<file path="src/rtl/updown_sweep_ctrl.sv">
// Up/down sweep controller: drives an external up/down counter between two
// captured bounds, counting completed down-strokes as laps.
module updown_sweep_ctrl #(
  parameter int unsigned WIDTH = 5,
  parameter int unsigned LAP_W = 8
) (
  input  logic             clk,
  input  logic             reset,
  input  logic             start,
  input  logic             stop,
  input  logic [WIDTH-1:0] lo,
  input  logic [WIDTH-1:0] hi,
  input  logic [LAP_W-1:0] lap_target,
  input  logic [WIDTH-1:0] count_in,
  output logic             preset,
  output logic             mode,
  output logic             busy,
  output logic             done,
  output logic             err,
  output logic [LAP_W-1:0] laps
);

  typedef enum logic [2:0] {StIdle, StLoad, StUp, StDown, StDone} state_e;

  state_e             state_q, state_d;
  logic [WIDTH-1:0]   lo_q, lo_d;
  logic [WIDTH-1:0]   hi_q, hi_d;
  logic [LAP_W-1:0]   tgt_q, tgt_d;
  logic [LAP_W-1:0]   laps_q, laps_d;
  logic [LAP_W-1:0]   laps_inc;
  logic               preset_q, preset_d;
  logic               mode_q, mode_d;
  logic               busy_q, busy_d;
  logic               done_q, done_d;
  logic               err_q, err_d;

  // Next-state logic; outputs are decoded from the next state so that the
  // registered outputs always describe the state currently held.
  always_comb begin
    state_d  = state_q;
    lo_d     = lo_q;
    hi_d     = hi_q;
    tgt_d    = tgt_q;
    laps_d   = laps_q;
    err_d    = 1'b0;
    // Saturating increment: laps never wraps back to zero.
    laps_inc = (laps_q == {LAP_W{1'b1}}) ? laps_q : laps_q + LAP_W'(1);

    unique case (state_q)
      StIdle: begin
        // stop has priority over start, and suppresses the reject pulse too.
        if (start && !stop) begin
          if (lo < hi) begin
            state_d = StLoad;
            laps_d  = '0;
            lo_d    = lo;
            hi_d    = hi;
            tgt_d   = lap_target;
          end else begin
            err_d = 1'b1;
          end
        end
      end
      StLoad: begin
        state_d = stop ? StIdle : StUp;
      end
      StUp: begin
        if (stop) begin
          state_d = StIdle;
        end else if (count_in == hi_q) begin
          state_d = StDown;
        end
      end
      StDown: begin
        if (stop) begin
          state_d = StIdle;
        end else if (count_in == lo_q) begin
          laps_d  = laps_inc;
          state_d = ((tgt_q != '0) && (laps_inc == tgt_q)) ? StDone : StUp;
        end
      end
      StDone: begin
        state_d = StIdle;
      end
      default: begin
        state_d = StIdle;
      end
    endcase

    preset_d = (state_d == StLoad);
    mode_d   = (state_d == StDown);
    busy_d   = (state_d == StLoad) || (state_d == StUp) || (state_d == StDown);
    done_d   = (state_d == StDone);
  end

  // State, captured sweep parameters and registered outputs.
  always_ff @(posedge clk or negedge reset) begin
    if (!reset) begin
      state_q  <= StIdle;
      lo_q     <= '0;
      hi_q     <= '0;
      tgt_q    <= '0;
      laps_q   <= '0;
      preset_q <= 1'b0;
      mode_q   <= 1'b0;
      busy_q   <= 1'b0;
      done_q   <= 1'b0;
      err_q    <= 1'b0;
    end else begin
      state_q  <= state_d;
      lo_q     <= lo_d;
      hi_q     <= hi_d;
      tgt_q    <= tgt_d;
      laps_q   <= laps_d;
      preset_q <= preset_d;
      mode_q   <= mode_d;
      busy_q   <= busy_d;
      done_q   <= done_d;
      err_q    <= err_d;
    end
  end

  assign preset = preset_q;
  assign mode   = mode_q;
  assign busy   = busy_q;
  assign done   = done_q;
  assign err    = err_q;
  assign laps   = laps_q;

endmodule

</file>
<file path="config.mk">
export PLATFORM = ihp-sg13g2
export DESIGN_NAME = updown_sweep_ctrl
export DESIGN_NICKNAME = d
export VERILOG_FILES = /design/src/rtl/updown_sweep_ctrl.sv
export SDC_FILE = /design/constraint.sdc
export NUM_CORES = 1
export LEC_CHECK = 0
export ABC_AREA = 1
export ABC_CLOCK_PERIOD_IN_PS = 1900
export BUFFER_PORTS_ARGS = -buffer_cell sg13g2_buf_2
export CAP_MARGIN = 10
export CORE_MARGIN = 20
export CORE_UTILIZATION = 48
export DETAILED_ROUTE_END_ITERATION = 6
export PLACE_DENSITY = 0.72
export SLEW_MARGIN = 20
export SYNTH_ARGS = -nofsm -noshare
export SYNTH_HDL_FRONTEND = slang
export SYNTH_SLANG_ARGS = --single-unit
</file>
<file path="constraint.sdc">
create_clock -name clk -period 1.9 [get_ports clk]
set_input_delay 0.095 -clock clk [delete_from_list [all_inputs] [get_ports clk]]
set_output_delay 0.095 -clock clk [all_outputs]
set_load 0.02 [all_outputs]
</file>
==> impl_metrics.toml, run 1 <==
[cells_and_area]
drive_gt1_frac = 0.237
n_fill_cell = 342
register_area_um2 = 1620
area_growth_pct = 19.2
antennaDiodeCount = 0
final_net_count = 296
multi_input_area_um2 = 1400
utilization = 0.623
design_area_um2 = 3820

[sta]
skew_ns = 0.00218
tns_ns = 0
finalSetupViolCount = 0
period_share = 0.860
rsz0062_at_grt = "false"
drv_fanout = 0
hold_viol_final = 0
tightest_slew_ns = 0.238
finalMaxSlewViolations = 0
fmaxAchievable_mhz = 612
min_period_ns = 1.63
relSlewSlack = 0.905

[logic_synthesis]
syn_area_um2 = 3210
synth_nets = 235
synth_top_cell_by_area = "dfrbpq_1"
yosysWarnings = 1
syn_area_per_cell_um2 = 15.4
yosys-top-cells-area = "dfrbpq_1 (50%), nand2_1 (8.1%), o21ai_1 (5.4%)"
synth_cells = 208
synth_ff_type = "dfrbpq_1"
yosysMostFrequentCell = "nand2_1"
synth_top_area_share = 0.504
ys_top_cells_by_count = "nand2_1 (36), dfrbpq_1 (33), inv_1 (26)"
ys_seq_area_frac = 0.504
ys_types = 23
ys_ff_latch = 33

[floorplan]
core_um2 = 6130
row_count = 20
io_pins = 40
die_x_um = 122
n_tap_cell = 0
die-area_um2 = 14800
start_util = 0.523
die_h_um = 122

[power]
p_int_mw = 1.40
leakage_nw = 160
p_per_area_nw_per_um2 = 456
power_frac_seq = 0.653
switching_power_mw = 0.346
clockPowerShare = 0.208
pwr-share-comb = 0.140
vdd_drop_max_uv = 5440
p_sw_frac = 0.198

[clock_tree]
numCtsBuffers = 9
cts_tree = "done"
cts_resized = 0
clk_path_buf_depth = 2
clkTransAtPathRegs_ns = 0.04
htreeDepth = 3
insertion_delay_ns = 0.22
cts_sinks = 33
clk_root_buffer_cell = "buf_4"

[placed_design]
hpwlAfterDp_mm = 4.66
io_buffers = 39
dpl-instance-area_um2 = 3620
place.gp.congestion = 0.513

[worst_setup_path]
critPathArrivalTime_ns = 1.74
start_kind = "flop"
cp.required_ns = 2.01
cp_max_fo = 8
critical_path_class = "flop to flop"
rr_startpoint = "laps[0]"
startpoint = "laps[0]"
critPathCaptureType = "flop"

[detailed_routing]
dr_wl_metal3_mm = 2.74
wl_metal4_um = 86
drt_iter0_markers = 46
viasPerCell = 5.43
wl_metal2_mm = 2.97
wl_per_cell_um = 21.2
drc_errors = 0
wirelength_mm = 5.80
drtPass1Iterations = 4
ant_nets = 0
top_layer = "Metal5"
vias = 1487

[global_routing]
first_global_vias = 1539
grt_use_total = 0.0583
grt_pass1_wl_mm = 9.27
grt_antenna_before_repair = 0
grt_overflow = 0
grt_max_degree = 9

[worst_hold_path]
hold_start = "lap_target[2]"
hp-class = "input port to flop"

[run]
maxCapViolations = 0

[outcome]
outcome = "complete, no violations"
## power groups by stage
stage | combinational, mW | clock, mW | sequential, mW
floorplan | 0.168 | 0 | 1.14
global placement | 0.236 | 0 | 1.15
detailed placement | 0.243 | 0 | 1.15
CTS | 0.244 | 0.371 | 1.14
global route | 0.273 | 0.403 | 1.15
finish | 0.244 | 0.362 | 1.14
## through the flow
step                      hold slack [ns]  power (mW)  instances  setup slack (ns)
after floorplan                     0.154        1.31        208             0.387
after global placement              0.240        1.38        255             0.286
after detailed placement            0.240        1.39        255             0.216
after CTS                         0.00471        1.75        271             0.198
after global routing               0.0355        1.82        274            0.0808
final                              0.0564        1.74        274             0.266
## placed cells by master, fill, tap and decap left out
cell type / count
dlygate4sd3_1: 1
nor2_2: 4
nor2b_1: 3
o21ai_1: 19
xor2_1: 4
nor3_1: 2
buf_2: 41
a221oi_1: 1
mux2_1: 7
nor2_1: 10
nand3b_1: 1
buf_4: 10
nand2_2: 9
nand2b_1: 8
a21oi_1: 4
nor3_2: 1
xnor2_1: 7
a22oi_1: 3
inv_1: 33
nand2_1: 36
nand4_1: 5
buf_1: 12
nand3_1: 18
nor4_1: 2
dfrbpq_1: 33
## flip-flops by register name, indices dropped and copies added (netlist names)
| register | flops |
|---|---|
| preset | 1 |
| err | 1 |
| state_q | 2 |
| tgt_q | 8 |
| busy | 1 |
| lo_q | 5 |
| hi_q | 5 |
| laps | 8 |
| mode | 1 |
| done | 1 |
## critical path, stage by stage, from the launching register on
cell      delay, ns
dfrbpq_1       0.25
nand3_1        0.21
nor3_2         0.19
nand4_1        0.15
buf_2          0.11
buf_2          0.11
nand3_1        0.06
nand2_2        0.05
nor2_2         0.06
nand2_2        0.05
nor2_2         0.08
nand2_2        0.05
nand2_2        0.03
nand2_2        0.04
nand2_2        0.04
nand2_2        0.03
## cell type report
class,count,area share
clock inverter,7,0.00997
sequential,33,0.423
timing repair buffer,55,0.128
multi-input combinational,144,0.368
clock buffer,9,0.0342
inverter,26,0.0370
## kinds of logic (layout without fill, tap and decap cells)
| kind of cell | Yosys count | count (layout) | synth area share |
|---|---|---|---|
| simple gates | 99 | 99 | 0.269 |
| flops | 33 | 33 | 0.504 |
| buf+inv | 31 | 97 | 0.0577 |
| compound gates | 27 | 27 | 0.0798 |
| xor+xnor | 11 | 11 | 0.0498 |
| mux | 7 | 7 | 0.0396 |
## path summary, 6_finish.rpt
path | slack [ns] | endpoint | cells after the start
min | 0.06 | tgt_q[2] | 3
max reg2reg | 0.27 | busy | 15
max | 0.27 | busy | 15
min reg2reg | 0.31 | hi_q[4] | 2
min in group asynchronous | 0.08 | tgt_q[1] | 1
max in group asynchronous | 1.30 | laps[7] | 3
## per-layer routing
layer | up-vias | global-route usage
Metal4 | 4 | 0
Metal3 | 17 | 0.0959
Metal5 | - | 0
Metal1 | 833 | -
Metal2 | 633 | 0.143
## timing repair
item                                   4_1_cts  5_1_grt
endpoints found under the hold margin        0        1
setup buffers                                0        2
setup endpoints to repair                    0        2
hold buffers                                 0        1
Note: power is estimated with default switching activity, not from simulation.
==> inputs of run 2 (changes only) <==
--- a/config.mk
+++ b/config.mk
@@ -13,6 +13,7 @@
 export CORE_UTILIZATION = 48
 export DETAILED_ROUTE_END_ITERATION = 6
 export PLACE_DENSITY = 0.72
+export REMOVE_ABC_BUFFERS = 1
 export SLEW_MARGIN = 20
 export SYNTH_ARGS = -nofsm -noshare
 export SYNTH_HDL_FRONTEND = slang
==> impl_metrics.toml, run 2 (synthesized netlist as in run 1, its figures left out) <==
[outcome]
outcome = "complete, no violations"

[clock_tree]
cts_resized = 0
insertion_delay_ns = 0.22
clkTransAtPathRegs_ns = 0.04
numCtsBuffers = 9
cts_tree = "done"
cts_hold_buffers = 0
clk_path_buf_depth = 2
cts_sinks = 33
clk_root_buffer_cell = "buf_4"
cts_setup_buffers = 0
htreeDepth = 3

[sta]
fmaxAchievable_mhz = 583
finalMaxSlewViolations = 0
finalSetupViolCount = 0
tns_ns = 0
tightest_slew_ns = 0.253
min_period_ns = 1.72
rsz0062_at_grt = "false"
period_share = 0.903
skew_ns = 0.00380
relSlewSlack = 0.899
drv_fanout = 0
hold_viol_final = 0

[cells_and_area]
layout_common_cells = "buf_2 (39), nand2_1 (36), inv_1 (33), dfrbpq_1 (33), o21ai_1 (19)"
final_net_count = 294
final_common_cell = "buf_2"
n_fill_cell = 345
fin_cells = 272
antennaDiodeCount = 0
utilization = 0.617
area_growth_pct = 18.1
drive_gt1_frac = 0.228

[worst_hold_path]
min_to = "done"
hold_start = "stop"
hp-class = "input port to flop"
worstHoldPathCells = 2

[worst_setup_path]
critical_path_class = "flop to flop"
start_kind = "flop"
critPathArrivalTime_ns = 1.82
rr_startpoint = "laps[0]"
r2r-end = "busy"
cp_max_fo = 8
r2r_slack_ns = 0.18
rr_worst_depth = 14
cp.required_ns = 2.01
critPathCaptureType = "flop"

[detailed_routing]
ant_nets = 0
wl_per_cell_um = 20.7
drt_iter0_markers = 65
wirelength_mm = 5.62
drtPass1Iterations = 4
vias = 1429
drc_errors = 0
viasPerCell = 5.25

[floorplan]
start_util = 0.523
die_h_um = 122
n_tap_cell = 0
die-area_um2 = 14800
io_pins = 40
row_count = 20
die_x_um = 122
core_um2 = 6130

[global_routing]
grt_antenna_before_repair = 0
grt_max_degree = 9
grt_pass1_wl_mm = 8.73
first_global_vias = 1451
grt_use_total = 0.0550
grt_overflow = 0

[placed_design]
place.gp.congestion = 0.518
io_buffers = 39
hpwlAfterDp_mm = 4.56
placed_cells = 256

[power]
leakage_nw = 163
vdd_drop_max_uv = 5450
p_total_mw = 1.73
p_per_area_nw_per_um2 = 457

[run]
maxCapViolations = 0
run 2: changes by cell type in the layout (fill, tap and decap cells not counted):
cell	before	now
buf_1	12	14
buf_2	41	39
buf_4	10	9
dlygate4sd3_1	1	0
run 2: power breakdown:
| group | internal (mW) | switching (mW) |
|---|---|---|
| combinational | 0.124 | 0.116 |
| sequential | 1.09 | 0.0482 |
| clock | 0.184 | 0.168 |
| total | 1.40 | 0.332 |
run 2: how the worst max path moves through the flow:
stage	cells past startpoint	slack, ns	from	endpoint
2_1_floorplan	5	0.21	done	laps[6]
3_3_place_gp	14	0.28	laps[0]	busy
3_5_place_dp	14	0.20	laps[0]	busy
4_1_cts	14	0.19	laps[0]	busy
5_1_grt	14	0.02	laps[0]	busy
6_report	14	0.18	laps[0]	busy
run 2: per-layer routing:
| layer | global-route usage | vias to the layer above | wire [um] |
|---|---|---|---|
| Metal5 | 0 | - | 0 |
| Metal2 | 0.132 | 586 | 3070 |
| Metal1 | - | 830 | - |
| Metal3 | 0.0926 | 13 | 2490 |
| Metal4 | 0 | 0 | 61 |
run 2: per-stage QoR:
| stage | setup WS (ns) | hold slack, ns | area, um^2 |
|---|---|---|---|
| 4_1_cts | 0.192 | 0.0116 | 3790 |
| 2_1_floorplan | 0.214 | 0.154 | 3160 |
| 3_3_place_gp | 0.276 | 0.251 | 3620 |
| 3_5_place_dp | 0.203 | 0.247 | 3620 |
| 6_report | 0.184 | 0.0227 | 3790 |
| 5_1_grt | 0.0228 | 0.0101 | 3790 |
run 2: worst max-delay path, stage by stage, from the launching register on:
cell      delay [ns]
dfrbpq_1        0.23
nand3_1         0.20
nor3_2          0.18
nand4_1         0.27
buf_1           0.19
nand3_1         0.07
nand2_2         0.06
nor2_2          0.06
nand2_2         0.06
nor2_2          0.07
nand2_2         0.05
nand2_2         0.03
nand2_2         0.04
nand2_2         0.04
nand2_2         0.04
run 2: cell type report:
type                            instances  area [um^2]  area share
Sequential cell                        33         1620       0.427
Multi-Input combinational cell        144         1400       0.371
Timing Repair Buffer                   53          455       0.120
Inverter                               26          142      0.0374
Clock buffer                            9          131      0.0345
Clock inverter                          7         38.1      0.0101
==> inputs of run 3 (changes only) <==
--- a/config.mk
+++ b/config.mk
@@ -14,7 +14,6 @@
 export DETAILED_ROUTE_END_ITERATION = 6
 export PLACE_DENSITY = 0.72
 export REMOVE_ABC_BUFFERS = 1
-export SLEW_MARGIN = 20
 export SYNTH_ARGS = -nofsm -noshare
 export SYNTH_HDL_FRONTEND = slang
 export SYNTH_SLANG_ARGS = --single-unit
==> constraint.sdc (replaced) <==
create_clock -name clk -period 1.9 [get_ports clk]
set_input_delay 0.57 -clock clk [delete_from_list [all_inputs] [get_ports clk]]
set_output_delay 0.57 -clock clk [all_outputs]
set_load 0.02 [all_outputs]
==> impl_metrics.toml, run 3 (synthesized netlist as in run 1, its figures left out) <==
[outcome]
outcome = "complete, no violations"

[clock_tree]
clkTransAtPathRegs_ns = 0.04
clk_root_buffer_cell = "buf_4"
cts_sinks = 33
cts_hold_buffers = 0
clk_path_buf_depth = 2
insertion_delay_ns = 0.22
htreeDepth = 3
numCtsBuffers = 9
cts_tree = "done"
cts_resized = 0
cts_setup_buffers = 0

[placed_design]
io_buffers = 39
place.gp.congestion = 0.522
hpwlAfterDp_mm = 4.79
placed_cells = 259
dpl-instance-area_um2 = 3640
pre_cts_ws_ns = 0.107

[cells_and_area]
design_area_um2 = 3810
antennaDiodeCount = 0
drive_gt1_frac = 0.233
final_net_count = 297
area_growth_pct = 18.9
fin_cells = 275
final_common_cell = "buf_2"
layout_common_cells = "buf_2 (41), nand2_1 (36), inv_1 (33), dfrbpq_1 (33), o21ai_1 (19)"

[detailed_routing]
wl_per_cell_um = 21.4
drc_errors = 0
ant_nets = 0
drtPass1Iterations = 4
viasPerCell = 5.58
vias = 1534
wirelength_mm = 5.89
drt_iter0_markers = 76

[power]
vdd_drop_max_uv = 8280
power_frac_seq = 0.654
leakage_nw = 164
switching_power_mw = 0.337
p_total_mw = 1.73
p_int_mw = 1.40
pwr-share-comb = 0.142
p_sw_frac = 0.194
p_per_area_nw_per_um2 = 455
clockPowerShare = 0.205

[sta]
rsz0062_at_grt = "false"
tightest_slew_ns = 0.227
skew_ns = 0.00495
fmaxAchievable_mhz = 594
min_period_ns = 1.68
finalSetupViolCount = 0
drv_fanout = 0
finalMaxSlewViolations = 0
relSlewSlack = 0.910
holdWs_ns = 0.300
period_share = 0.886
finalWorstSetupSlack_ns = 0.216
hold_viol_final = 0

[floorplan]
n_tap_cell = 0
start_util = 0.523
die_x_um = 122
io_pins = 40
core_um2 = 6130
die-area_um2 = 14800
die_h_um = 122
row_count = 20

[worst_setup_path]
cp.required_ns = 2.01
cp_max_fo = 7
start_kind = "flop"
critPathSlowestCell = "dfrbpq_1"
critPathArrivalTime_ns = 1.79
cpPeakStageDelay_ns = 0.24
cp_common_cell = "nand2_2"
critPathCaptureType = "flop"
crit_chain = "nand3_1, nor3_2, nand4_1, buf_1, buf_1, nand3_1, nand2_1, nor2_2, nand2_2, nor2_2, nand2_2, nand2_2, nand2_2, nand2_2, nand2_2"
critical_path_class = "flop to flop"

[global_routing]
grt_use_total = 0.0579
first_global_vias = 1549
grt_max_degree = 9
grt_antenna_before_repair = 0
grt_overflow = 0
grt_pass1_wl_mm = 9.14

[worst_hold_path]
hp-class = "flop to flop"

[run]
maxCapViolations = 0
-- run 3: cell count changes in the layout (fill, tap and decap cells not counted) --
cell	change
buf_2	+2
buf_1	+1
-- run 3: metal layers --
metal / routed length [um] / GRT usage / share of wire
Metal2: 3110 / 0.144 / 0.53
Metal5: 0 / 0 / 0
Metal4: 226 / 0.000979 / 0.038
Metal3: 2550 / 0.0926 / 0.43
-- run 3: path summary, 6_finish.rpt --
kind,slack (ns),startpoint,cells after the start,to
worst max-delay path,0.22,laps[0],15,busy
worst min-delay path,0.30,lo_q[3],2,lo_q[3]
max in group asynchronous,0.84,reset,3,hi_q[4]
worst max register to register,0.22,laps[0],15,busy
worst min register to register,0.30,lo_q[3],2,lo_q[3]
min in group asynchronous,0.53,reset,1,tgt_q[7]
-- run 3: layout make-up --
cell class                      count  area (um^2)
Timing Repair Buffer               56          481
Clock inverter                      7         38.1
Sequential cell                    33         1620
Clock buffer                        9          131
Fill cell                         331         2320
Inverter                           26          142
Multi-Input combinational cell    144         1400
-- run 3: power groups by stage --
stage / Sequential (mW) / Clock [mW] / Combinational, mW
floorplan: 1.14 / 0 / 0.167
global placement: 1.14 / 0 / 0.241
detailed placement: 1.15 / 0 / 0.247
CTS: 1.14 / 0.363 / 0.248
global route: 1.14 / 0.394 / 0.275
finish: 1.13 / 0.355 / 0.246
-- run 3: worst max-delay path, delay by kind of cell (launching register included) --
kind                   cells  cell delay [ns]
buffers and inverters      2             0.30
and+or+nand+nor           13             1.02
DFF                        1             0.24
-- run 3: through the flow --
stage          setup TNS [ns]  utilization
2_1_floorplan           -1.76            -
3_3_place_gp                0        0.594
3_5_place_dp                0        0.594
4_1_cts                     0        0.622
5_1_grt                     0        0.622
6_report                    0        0.622
